File: src/rtl/aes_pkg.sv
// Shared AES constants and the key-stream FSM state encoding.
package aes_pkg;
  localparam int AES_NR             = 10;
  localparam int AES_BLOCK_BYTES    = 16;
  localparam int AES_KEYSTORE_BYTES = (AES_NR + 1) * AES_BLOCK_BYTES;
  localparam int AES_ADDR_W         = 8;

  typedef logic [2:0] state_t;

  localparam state_t S_EMPTY    = 3'd0;
  localparam state_t S_LOAD     = 3'd1;
  localparam state_t S_READY    = 3'd2;
  localparam state_t S_STREAM   = 3'd3;
  localparam state_t S_WAIT_REQ = 3'd4;
endpackage

File: src/rtl/aes_key_store.sv
// Round-key byte store: one synchronous write port, one registered read port.
module aes_key_store
  import aes_pkg::*;
#(
  parameter int DEPTH = AES_KEYSTORE_BYTES,
  parameter int AW    = AES_ADDR_W
) (
  input  logic          clock,
  input  logic          reset,
  input  logic          we,
  input  logic [AW-1:0] waddr,
  input  logic [7:0]    wdata,
  input  logic          re,
  input  logic [AW-1:0] raddr,
  output logic [7:0]    rdata
);
  logic [7:0] mem [DEPTH];

  // Contents are not reset; only the read register is.
  always_ff @(posedge clock) begin
    if (we) mem[waddr] <= wdata;
  end

  always_ff @(posedge clock or posedge reset) begin
    if (reset)   rdata <= '0;
    else if (re) rdata <= mem[raddr];
  end
endmodule

File: src/rtl/aes_key_stream_ctrl.sv
// Round-key sequencer: byte-serial key load, then per-round byte streaming
// in ascending (encrypt) or descending (decrypt) round order.
module aes_key_stream_ctrl
  import aes_pkg::*;
#(
  parameter int NR     = AES_NR,
  parameter int RIDX_W = 4
) (
  input  logic              clock,
  input  logic              reset,
  input  logic              load_valid,
  input  logic [7:0]        load_byte,
  output logic              load_ready,
  output logic              keys_loaded,
  input  logic              start,
  input  logic              decrypt,
  input  logic              key_req,
  input  logic              hold,
  output logic              key_valid,
  output logic [7:0]        key_byte,
  output logic [RIDX_W-1:0] round_idx,
  output logic              round_last,
  output logic              busy,
  output logic              done
);
  localparam int AW = AES_ADDR_W;
  localparam int DEPTH = (NR + 1) * AES_BLOCK_BYTES;
  localparam logic [AW-1:0] LAST_WADDR = AW'(DEPTH - 1);
  localparam logic [3:0] LAST_BPTR = 4'(AES_BLOCK_BYTES - 1);

  state_t            state;
  logic [AW-1:0]     wptr, rd_addr;
  logic [RIDX_W-1:0] round, rd_round, final_round;
  logic [3:0]        bptr, rd_bptr;
  logic              dec, loading, we, rd_en, consume, round_end;

  assign loading     = (state == S_EMPTY) || (state == S_LOAD) || (state == S_READY);
  assign load_ready  = loading && !reset;
  assign we          = load_valid && loading;
  assign key_valid   = (state == S_STREAM);
  assign busy        = (state == S_STREAM) || (state == S_WAIT_REQ);
  assign final_round = dec ? '0 : RIDX_W'(NR);
  assign round_idx   = round;
  assign round_last  = key_valid && (round == final_round);
  assign consume     = key_valid && !hold;
  assign round_end   = consume && (bptr == LAST_BPTR);
  assign rd_addr     = AW'(rd_round) * AW'(AES_BLOCK_BYTES) + AW'(rd_bptr);

  // Read address targets the byte to be shown next cycle, so the registered
  // read port lines up with the state transition.
  always_comb begin
    rd_en    = 1'b0;
    rd_round = round;
    rd_bptr  = '0;
    case (state)
      S_READY: if (start && !load_valid) begin
        rd_en    = 1'b1;
        rd_round = decrypt ? RIDX_W'(NR) : '0;
      end
      S_STREAM: if (consume && !round_end) begin
        rd_en   = 1'b1;
        rd_bptr = bptr + 4'd1;
      end
      S_WAIT_REQ: rd_en = key_req;
      default: ;
    endcase
  end

  always_ff @(posedge clock or posedge reset) begin
    if (reset) begin
      state       <= S_EMPTY;
      wptr        <= '0;
      round       <= '0;
      bptr        <= '0;
      dec         <= 1'b0;
      keys_loaded <= 1'b0;
      done        <= 1'b0;
    end else begin
      done <= 1'b0;
      case (state)
        S_EMPTY, S_LOAD, S_READY: begin
          if (load_valid) begin
            if (wptr == LAST_WADDR) begin
              state       <= S_READY;
              wptr        <= '0;
              keys_loaded <= 1'b1;
            end else begin
              state       <= S_LOAD;
              wptr        <= wptr + AW'(1);
              keys_loaded <= 1'b0;
            end
          end else if (state == S_READY && start) begin
            dec   <= decrypt;
            round <= rd_round;
            bptr  <= '0;
            state <= S_STREAM;
          end
        end
        S_STREAM: begin
          if (round_end) begin
            bptr <= '0;
            if (round == final_round) begin
              done  <= 1'b1;
              state <= S_READY;
            end else begin
              round <= dec ? round - RIDX_W'(1) : round + RIDX_W'(1);
              state <= S_WAIT_REQ;
            end
          end else if (consume) begin
            bptr <= bptr + 4'd1;
          end
        end
        S_WAIT_REQ: if (key_req) state <= S_STREAM;
        default: state <= S_EMPTY;
      endcase
    end
  end

  aes_key_store #(.DEPTH(DEPTH), .AW(AW)) u_store (
    .clock (clock),
    .reset (reset),
    .we    (we),
    .waddr (wptr),
    .wdata (load_byte),
    .re    (rd_en),
    .raddr (rd_addr),
    .rdata (key_byte)
  );
endmodule
File: config.mk
export PLATFORM = asap7
export DESIGN_NAME = aes_key_stream_ctrl
export DESIGN_NICKNAME = d
export VERILOG_FILES = /design/src/rtl/aes_pkg.sv /design/src/rtl/aes_key_store.sv /design/src/rtl/aes_key_stream_ctrl.sv
export SDC_FILE = /design/constraint.sdc
export NUM_CORES = 2
export LEC_CHECK = 0
export BUFFER_PORTS_ARGS = -buffer_cell BUFx2_ASAP7_75t_R
export CAP_MARGIN = 0
export CORE_ASPECT_RATIO = 1.5
export CORE_UTILIZATION = 57
export CORNER = WC
export CTS_CLUSTER_DIAMETER = 8
export CTS_CLUSTER_SIZE = 14
export DETAILED_ROUTE_END_ITERATION = 16
export HOLD_SLACK_MARGIN = 12.0
export PLACE_DENSITY = 0.78
export SYNTH_ARGS = -nofsm -noshare
export SYNTH_HDL_FRONTEND = slang
export SYNTH_HIERARCHICAL = 1
export SYNTH_MINIMUM_KEEP_SIZE = 0
export SYNTH_SLANG_ARGS = --single-unit
File: constraint.sdc
# times in ps, capacitances in fF
create_clock -name clock -period 785 [get_ports clock]
set_clock_uncertainty 15 [all_clocks]
set_input_delay 0 -clock clock [delete_from_list [all_inputs] [get_ports clock]]
set_output_delay 0 -clock clock [all_outputs]
set_load 2 [all_outputs]
File: asap7_excerpts/config.mk
# Excerpt of asap7/config.mk
# The design's config.mk overrides what is set with ?=.
export DONT_USE_CELLS          = *x1p*_ASAP7* *xp*_ASAP7*
export DONT_USE_CELLS          += SDF* ICG*
export PLACE_DENSITY ?= 0.60
export MIN_ROUTING_LAYER       ?= M2
export MIN_CLK_ROUTING_LAYER   ?= M4
export MAX_ROUTING_LAYER       ?= M7
File: asap7_excerpts/tech.lef
# Excerpt of asap7/lef/asap7_tech_1x_201209.lef
LAYER M2
  TYPE ROUTING ;
  DIRECTION HORIZONTAL ;
  WIDTH 0.018 ;
  PITCH 0.045 0.036 ;
END M2
LAYER M3
  TYPE ROUTING ;
  DIRECTION VERTICAL ;
  PITCH 0.036 ;
  WIDTH 0.018 ;
END M3
LAYER M4
  TYPE ROUTING ;
  DIRECTION HORIZONTAL ;
  PITCH 0.048 ;
  WIDTH 0.024 ;
END M4
LAYER M5
  TYPE ROUTING ;
  DIRECTION VERTICAL ;
  PITCH 0.048 ;
  WIDTH 0.024 ;
END M5
LAYER M6
  TYPE ROUTING ;
  DIRECTION HORIZONTAL ;
  PITCH 0.064 ;
  WIDTH 0.032 ;
END M6
LAYER M7
  TYPE ROUTING ;
  DIRECTION VERTICAL ;
  PITCH 0.064 ;
  WIDTH 0.032 ;
  TYPE ROUTING ;
  DIRECTION VERTICAL ;
END M7
# Excerpt of asap7/lef/asap7sc7p5t_28_R_1x_220121a.lef
SITE asap7sc7p5t
  CLASS CORE ;
  SIZE 0.054 BY 0.270 ;
END asap7sc7p5t
File: asap7_excerpts/setRC.tcl
# Excerpt of asap7/setRC.tcl
# Resistance in kohm and capacitance in fF, per um of wire. Final timing uses extracted values instead.
set_layer_rc -layer M2 -resistance 4.62311E-02 -capacitance 1.84542E-01
set_layer_rc -layer M3 -resistance 3.63251E-02 -capacitance 1.53955E-01
set_layer_rc -layer M4 -resistance 2.03083E-02 -capacitance 1.89434E-01
set_layer_rc -layer M5 -resistance 1.93005E-02 -capacitance 1.71593E-01
set_layer_rc -layer M6 -resistance 1.18619E-02 -capacitance 1.76146E-01
set_layer_rc -layer M7 -resistance 1.25311E-02 -capacitance 1.47030E-01
set_wire_rc -signal -resistance 3.23151E-02 -capacitance 1.73323E-01
set_wire_rc -clock -resistance 5.13971E-02 -capacitance 1.44549E-01
File: asap7_excerpts/cells.lib
/* Parts of the Liberty data used for synthesis and timing (excerpt, values as in the source). It
   holds, for a selection of cell families, the type with the most instances after synthesis. Some
   cells of the worst setup path after synthesis are included. Delay tables are given for some arcs
   of that path, cut to the rows and columns near its slews and loads. Further tables are examples,
   with their first few index points only. All files have the units and conditions of the first.
   Everything else is left out. */
/* asap7/lib/NLDM/asap7sc7p5t_AO_RVT_SS_nldm_211120.lib.gz */
library (asap7sc7p5t_AO_RVT_SS_nldm_211120) {
  delay_model : table_lookup;
  capacitive_load_unit (1,ff);
  leakage_power_unit : "1pW";
  time_unit : "1ps";
  voltage_unit : "1V";
  nom_temperature : 100;
  nom_voltage : 0.63;
  operating_conditions (PVT_0P63V_100C) {
    process : 1;
    temperature : 100;
    voltage : 0.63;
  }
  lu_table_template (delay_template_7x7_x1) {
    variable_1 : input_net_transition;
    variable_2 : total_output_net_capacitance;
  }
  power_lut_template (power_template_7x7_x1) {
    variable_1 : input_transition_time;
    variable_2 : total_output_net_capacitance;
  }
  cell (AO21x1_ASAP7_75t_R) {
    area : 0.08748;
    leakage_power () {
      value : 1595.57;
    }
    pin (Y) {
      direction : output;
      function : "(A1 * A2) + (B)";
      internal_power () {
        related_pin : "B";
        when : "(!A1 * !A2)";
        rise_power (power_template_7x7_x1) {
          index_1 ("5, 10");
          index_2 ("0.72, 1.44");
          values ( \
            "0.0825674, 0.085276", \
            "0.0801757, 0.0829891" \
          );
        }
      }
    }
    pin (A1) {
      direction : input;
      capacitance : 0.514506;
    }
    pin (A2) {
      direction : input;
      capacitance : 0.528252;
    }
    pin (B) {
      direction : input;
      capacitance : 0.529141;
    }
  }
  cell (AOI211x1_ASAP7_75t_R) {
    area : 0.17496;
    pin (Y) {
      direction : output;
      function : "(!A1 * !B * !C) + (!A2 * !B * !C)";
      timing () {
        related_pin : "A2";
        timing_sense : negative_unate;
        timing_type : combinational;
        cell_fall (delay_template_7x7_x1) {
          index_1 ("5, 10, 20");
          index_2 ("0.72, 1.44, 2.88");
          values ( \
            "20.693, 27.2204, 40.0144", \
            "22.1795, 28.7301, 41.5205", \
            "25.3933, 31.9977, 44.7883" \
          );
        }
      }
    }
    pin (A1) {
      direction : input;
      capacitance : 0.760731;
    }
    pin (A2) {
      direction : input;
      capacitance : 0.842862;
    }
    pin (B) {
      direction : input;
      capacitance : 0.820116;
    }
    pin (C) {
      direction : input;
      capacitance : 0.904409;
    }
  }
}
/* asap7/lib/NLDM/asap7sc7p5t_INVBUF_RVT_SS_nldm_220122.lib.gz */
library (asap7sc7p5t_INVBUF_RVT_SS_nldm_211120) {
  lu_table_template (delay_template_7x7_x1) {
    variable_1 : input_net_transition;
    variable_2 : total_output_net_capacitance;
  }
  cell (BUFx12f_ASAP7_75t_R) {
    area : 0.26244;
    pin (Y) {
      direction : output;
      function : "A";
      timing () {
        related_pin : "A";
        timing_sense : positive_unate;
        timing_type : combinational;
        cell_rise (delay_template_7x7_x1) {
          index_1 ("20, 40, 80");
          index_2 ("11.52, 23.04");
          values ( \
            "30.3715, 37.3318", \
            "36.8993, 43.8158", \
            "46.1799, 53.2984" \
          );
        }
      }
    }
    pin (A) {
      direction : input;
      capacitance : 2.17579;
    }
  }
  cell (INVx1_ASAP7_75t_R) {
    area : 0.04374;
    pin (Y) {
      direction : output;
      function : "!A";
      timing () {
        related_pin : "A";
        timing_sense : negative_unate;
        timing_type : combinational;
        cell_fall (delay_template_7x7_x1) {
          index_1 ("40, 80, 160");
          index_2 ("1.44, 2.88");
          values ( \
            "23.5335, 31.9242", \
            "32.2549, 44.0278", \
            "43.8698, 60.0924" \
          );
        }
      }
    }
    pin (A) {
      direction : input;
      capacitance : 0.578766;
    }
  }
}
/* asap7/lib/NLDM/asap7sc7p5t_OA_RVT_SS_nldm_211120.lib.gz */
library (asap7sc7p5t_OA_RVT_SS_nldm_211120) {
  lu_table_template (delay_template_7x7_x1) {
    variable_1 : input_net_transition;
    variable_2 : total_output_net_capacitance;
  }
  cell (OA211x2_ASAP7_75t_R) {
    area : 0.11664;
    pin (Y) {
      direction : output;
      function : "(A1 * B * C) + (A2 * B * C)";
      timing () {
        related_pin : "A2";
        timing_sense : positive_unate;
        timing_type : combinational;
        cell_fall (delay_template_7x7_x1) {
          index_1 ("20, 40, 80, 160");
          index_2 ("1.44, 2.88");
          values ( \
            "52.4528, 58.554", \
            "58.2497, 64.3504", \
            "70.5449, 76.6304", \
            "88.66, 95.2225" \
          );
        }
      }
    }
    pin (A1) {
      direction : input;
      capacitance : 0.452518;
    }
    pin (A2) {
      direction : input;
      capacitance : 0.481403;
    }
    pin (B) {
      direction : input;
      capacitance : 0.364942;
    }
    pin (C) {
      direction : input;
      capacitance : 0.375156;
    }
  }
}
/* asap7/lib/NLDM/asap7sc7p5t_SEQ_RVT_SS_nldm_220123.lib */
library (asap7sc7p5t_SEQ_RVT_SS_nldm_220123) {
  power_lut_template (passive_power_template_7x1) {
    variable_1 : input_transition_time;
  }
  cell (DFFHQNx1_ASAP7_75t_R) {
    area : 0.2916;
    leakage_power () {
      value : 3148.24;
    }
    pin (QN) {
      direction : output;
      function : "IQN";
    }
    pin (CLK) {
      direction : input;
      capacitance : 0.446638;
      internal_power () {
        when : "(!D * !QN)";
        fall_power (passive_power_template_7x1) {
          index_1 ("5, 10, 20");
          values ( \
            "0.451302, 0.449199, 0.445102" \
          );
        }
      }
    }
    pin (D) {
      direction : input;
      capacitance : 0.524726;
    }
    ff (IQN,IQNN) {
      clocked_on : "CLK";
      next_state : "!D";
    }
  }
}
/* asap7/lib/NLDM/asap7sc7p5t_SIMPLE_RVT_SS_nldm_211120.lib.gz */
library (asap7sc7p5t_SIMPLE_RVT_SS_nldm_211120) {
  lu_table_template (delay_template_7x7_x1) {
    variable_1 : input_net_transition;
    variable_2 : total_output_net_capacitance;
  }
  cell (AND2x2_ASAP7_75t_R) {
    area : 0.08748;
    pin (Y) {
      direction : output;
      function : "(A * B)";
      timing () {
        related_pin : "B";
        timing_sense : positive_unate;
        timing_type : combinational;
        cell_rise (delay_template_7x7_x1) {
          index_1 ("40, 80, 160");
          index_2 ("1.44, 2.88");
          values ( \
            "39.1545, 44.7979", \
            "48.3686, 54.1786", \
            "61.0362, 67.081" \
          );
        }
      }
    }
    pin (A) {
      direction : input;
      capacitance : 0.447496;
    }
    pin (B) {
      direction : input;
      capacitance : 0.490388;
    }
  }
  cell (NAND2x1_ASAP7_75t_R) {
    area : 0.08748;
    leakage_power () {
      value : 1019.9;
    }
    pin (Y) {
      direction : output;
      function : "(!A) + (!B)";
    }
    pin (A) {
      direction : input;
      capacitance : 0.924899;
    }
    pin (B) {
      direction : input;
      capacitance : 0.924444;
    }
  }
  cell (NOR2x1_ASAP7_75t_R) {
    area : 0.08748;
    leakage_power () {
      value : 1352.53;
    }
    pin (Y) {
      direction : output;
      function : "(!A * !B)";
    }
    pin (A) {
      direction : input;
      capacitance : 0.940205;
    }
    pin (B) {
      direction : input;
      capacitance : 0.955654;
    }
  }
  cell (OR3x2_ASAP7_75t_R) {
    area : 0.10206;
    pin (Y) {
      direction : output;
      function : "(A) + (B) + (C)";
      timing () {
        related_pin : "A";
        timing_sense : positive_unate;
        timing_type : combinational;
        cell_fall (delay_template_7x7_x1) {
          index_1 ("20, 40");
          index_2 ("1.44, 2.88, 5.76");
          values ( \
            "54.0732, 60.5037, 70.6478", \
            "59.2447, 65.664, 75.7995" \
          );
        }
      }
    }
    pin (A) {
      direction : input;
      capacitance : 0.54974;
    }
    pin (B) {
      direction : input;
      capacitance : 0.50876;
    }
    pin (C) {
      direction : input;
      capacitance : 0.538296;
    }
  }
}
; The excerpt's cells in the synthesized netlist
[synth_cells_by_type]
columns = cell_type, n, total_area_um2
row1 = AO21x1, 1475, 129.033
row2 = DFFHQNx1, 1408, 410.573
row3 = NOR2x1, 1279, 111.887
row4 = NAND2x1, 691, 60.449
row5 = OA211x2, 536, 62.519
row6 = INVx1, 494, 21.608
row7 = AND2x2, 184, 16.096
row8 = AOI211x1, 70, 12.247
row9 = BUFx12f, 6, 1.575
row10 = OR3x2, 1, 0.102
row11 = other types (41), 1636, 157.785
row12 = total, 7780, 983.873

; Worst setup path after synthesis, arc by arc
; No wires, ideal clock.
[synth_launch]
path_kind = register -> register
launch_clock_arrival_ps = 0.0
[synth_path_arcs]
columns = cell_type, arc, edge_in_out, in_slew_ps, output_load_fF, arc_delay_ps
row1 = DFFASRHQNx1, CLK to QN, rise to rise, 0.0, 4.10, 104.6
row2 = INVx1, A to Y, rise to fall, 78.6, 2.13, 37.5
row3 = OR3x2, A to Y, fall to fall, 39.9, 4.12, 70.0
row4 = NOR2x1, B to Y, fall to rise, 37.0, 4.47, 46.2
row5 = AND2x2, B to Y, rise to rise, 71.8, 2.70, 51.5
row6 = BUFx12f, A to Y, rise to rise, 28.8, 13.57, 34.5
row7 = INVx4, A to Y, rise to fall, 23.9, 5.76, 18.1
row8 = BUFx4f, A to Y, fall to fall, 19.5, 5.48, 35.4
row9 = BUFx3, A to Y, fall to fall, 21.0, 7.35, 42.2
row10 = BUFx2, A to Y, fall to fall, 31.5, 6.92, 52.4
row11 = OA211x2, A2 to Y, fall to fall, 41.2, 0.82, 56.0
row12 = AOI211x1, B to Y, fall to rise, 21.3, 0.50, 20.9
row13 = OA33x2, B1 to Y, rise to rise, 32.8, 0.83, 43.0
row14 = AOI211x1, A2 to Y, rise to fall, 16.7, 0.47, 22.1
row15 = OR5x1, E to Y, fall to fall, 32.7, 0.90, 77.4
row16 = AOI22x1, B1 to Y, fall to rise, 28.1, 0.53, 22.8
[synth_capture]
arrival_time_ps = 734.7
t_required_ps = 728.6
path_slack_ps = -6.1

==> impl_metrics.ini <==
[critical_path]
rr_startpoint = state[0]
reg2reg_depth = 10
end_kind = flop
cp_max_fo = 30
criticalPathCategory = flop to flop
r2r_slack_ps = -5
reg2reg_to = u_store/rdata[0]
worstPathArrival_ps = 870
cp.required_ps = 865
startpoint_type = flop

[drt]
dr.pass1.iters = 4
routedWlPerCell_microns = 2.891
drc = 0
postRouteAntennaNets = 0
via_per_inst = 8.348
dr.first_iter.drc_count = 1735
wl_microns = 23560
vias = 68037

[flow_run]
cap_violations = 0

[power_and_ir_drop]
switching_share_pct = 28.15
ir_worst_vdd_v = 0.002465
clkPwrFrac_pct = 32.2
p_comb_share_pct = 28.1
p_int_uw = 3960
power.density_mw_per_mm2 = 5314
p_leak_uw = 13.84
seqPwrFrac_pct = 39.6
p_switching_uw = 1557

[sta]
timing.final.ws_setup_ps = -4.981
maxSlewViolCount = 0
rsz0062_at_grt = true
max_freq_mhz = 1266
fin_crit_sh_pct = 100.6
tightest_slew_ps = 256.2
period_needed_ps = 790.0
hold_viol_final = 0
max_slew_margin_pct = 19.95
setup_viol = 2

[clocking]
clockRootBuffer = BUFx16f
cts_buffers = 113
clkLatencyLatePin_ps = 145
clkTransAtPathRegs_ps = 19
cts_htree_levels = 3
cts_tree = built
clock-sinks = 1438
cts_buffer_depth = 3

[global_routing]
grt_usage_pct = 14.34
gr-total-overflow = 0
grt_max_degree = 80
grt_pass1_wl_microns = 34500
grt_pass1_vias = 60005

[floorplan]
dieArea_sq_mm = 0.001900
num_io_pins = 33
core_area_sq_mm = 0.001719
die_w_microns = 35.92
rows = 188
start_util_pct = 57.25
dieHeight_microns = 52.88

[logic_synthesis]
ys_ff_latch = 1438
synth.area.top_cells = DFFHQNx1 42%, AO21x1 13%, NOR2x1 11%, OA211x2 6.4%, NAND2x1 6.1%
ys_async_sr_fraction_pct = 2.086
ys_types = 51
synth_area_leader_cell = DFFHQNx1
synth_ff_type = DFFHQNx1
synth_area_sq_um = 983.9
yosysTopAreaCellShare_pct = 41.73
yosysSeqAreaShare_pct = 42.89
syn_area_per_cell_sq_um = 0.1265
yosysWarnings = 33
synthCells = 7780

[final_layout]
syn2layout_area_growth_pct = 5.774
final_common_cell = AO21x1
antenna_cells = 0
utilization_pct = 60.55
stdcell_area_sq_mm = 0.001041
drive_gt1_share_pct = 22.53
final_cell_mix = 1474 x AO21x1, 1408 x DFFHQNx1, 1277 x NOR2x1, 691 x NAND2x1, 536 x OA211x2
num-fill-cells = 8272
fin_nets = 7675
stdcell_count = 8150

[worst_hold_path]
hold_depth = 6
min_to = u_store/mem[63][6]
hold_class = primary input to flop
min-delay-start = load_byte[6]

[placed_design]
numPortBuffers = 32
dp.cells = 7926
place_ws_ps = -4.828
place_congestion = 0.6326
placed_cell_area_sq_um = 978.7
post-dp-hpwl_microns = 15190

[run_status]
violations = setup timing
status = finished, violations left
==> area by class of cell <==
type	instances	area [sq um]	share of cell area, %
sequential	1438	421.9	40.55
tap	471	13.73	1.320
clock inverter	5	1.575	0.1513
timing repair buffer	458	44.18	4.245
clock buffer	130	51.07	4.908
inverter	497	22.18	2.131
multi-input combinational	5121	484.7	46.57
tie	30	1.312	0.1261
==> layer usage <==
layer | vias up | GRT usage (%) | share of wire (%) | wire [microns]
M7 | - | 0 | 0 | 0
M6 | 0 | 0 | 0.030 | 7
M5 | 14 | 3.776 | 3.8 | 893
M4 | 447 | 3.028 | 12 | 2839
M3 | 4650 | 32.03 | 52 | 12290
M2 | 37211 | 30.52 | 32 | 7535
M1 | 25715 | - | - | -
==> sequential cells by signal (all words and copies together) (netlist names) <==
register       flops
u_store/mem     1408
u_store/rdata      8
wptr               8
bptr               4
round_idx          4
state              3
dec                1
done               1
keys_loaded        1
==> how the worst max path moves through the flow <==
stage,start,endpoint,slack (ps),cells after the start
after floorplan,state[2],u_store/rdata[2],10,15
after global placement,state[2],u_store/rdata[6],0.8,15
after detailed placement,bptr[0],u_store/rdata[5],-5,12
after CTS,state[2],u_store/rdata[5],0.2,13
after global routing,state[2],u_store/rdata[5],-7,13
final,state[0],u_store/rdata[0],-5,10
==> power by group through the flow <==
stage	Combinational (uW)	Clock, uW	Sequential [uW]
6_report	1550	1780	2190
5_1_grt	1600	1840	2200
4_1_cts	1520	1790	2190
3_5_place_dp	1490	0	2240
3_3_place_gp	1480	0	2240
2_1_floorplan	1260	0	2220
==> cell usage after synthesis (81+ instances only) <==
| cell type | number |
|---|---|
| AO21x1 | 1475 |
| DFFHQNx1 | 1408 |
| NOR2x1 | 1279 |
| NAND2x1 | 691 |
| BUFx2 | 640 |
| OA211x2 | 536 |
| INVx1 | 494 |
| OA21x2 | 188 |
| AND2x2 | 184 |
| AND3x1 | 176 |
| OR2x2 | 126 |
| OR4x1 | 81 |
==> timing repair <==
action	CTS	global route
hold endpoints to repair	907	0
hold buffers	77	0
cloned	1	2
pin swaps	2	6
setup buffers	2	7
endpoints found under the setup margin	5	8
==> kinds of logic (layout without fill, tap and decap cells) <==
logic type	Yosys count	count (layout)	share of synthesized area [%]
AND/OR/NAND/NOR	2663	2664	23.89
AO/OA/AOI/OAI	2450	2450	25.20
flip-flops	1438	1438	42.89
buffers and inverters	1220	1090	7.901
XOR/XNOR	6	6	0.09781
other	2	30	0.008891
adder cells (fa/ha/maj)	1	1	0.02075
==> worst max-delay path: stages (launching register included) <==
cell and delay, ps:
DFFASRHQNx1 87, BUFx2 58, INVx1 20, OR5x2 110, AND2x2 51, BUFx5 72, AND2x2 73, AO32x1 73
OA211x2 57, OR4x1 75, AOI22x1 28
==> per-stage QoR <==
stage / total power, uW / TNS, ps / hold slack (ps)
after floorplan: 3484 / 0 / -16.98
after global placement: 3721 / 0 / 37.79
after detailed placement: 3734 / -4.828 / 38.89
after CTS: 5496 / 0 / 15.45
after global routing: 5645 / -25.19 / 25.87
final: 5530 / -8.081 / 32.68
No activity file was read; power rests on OpenSTA's default activity.
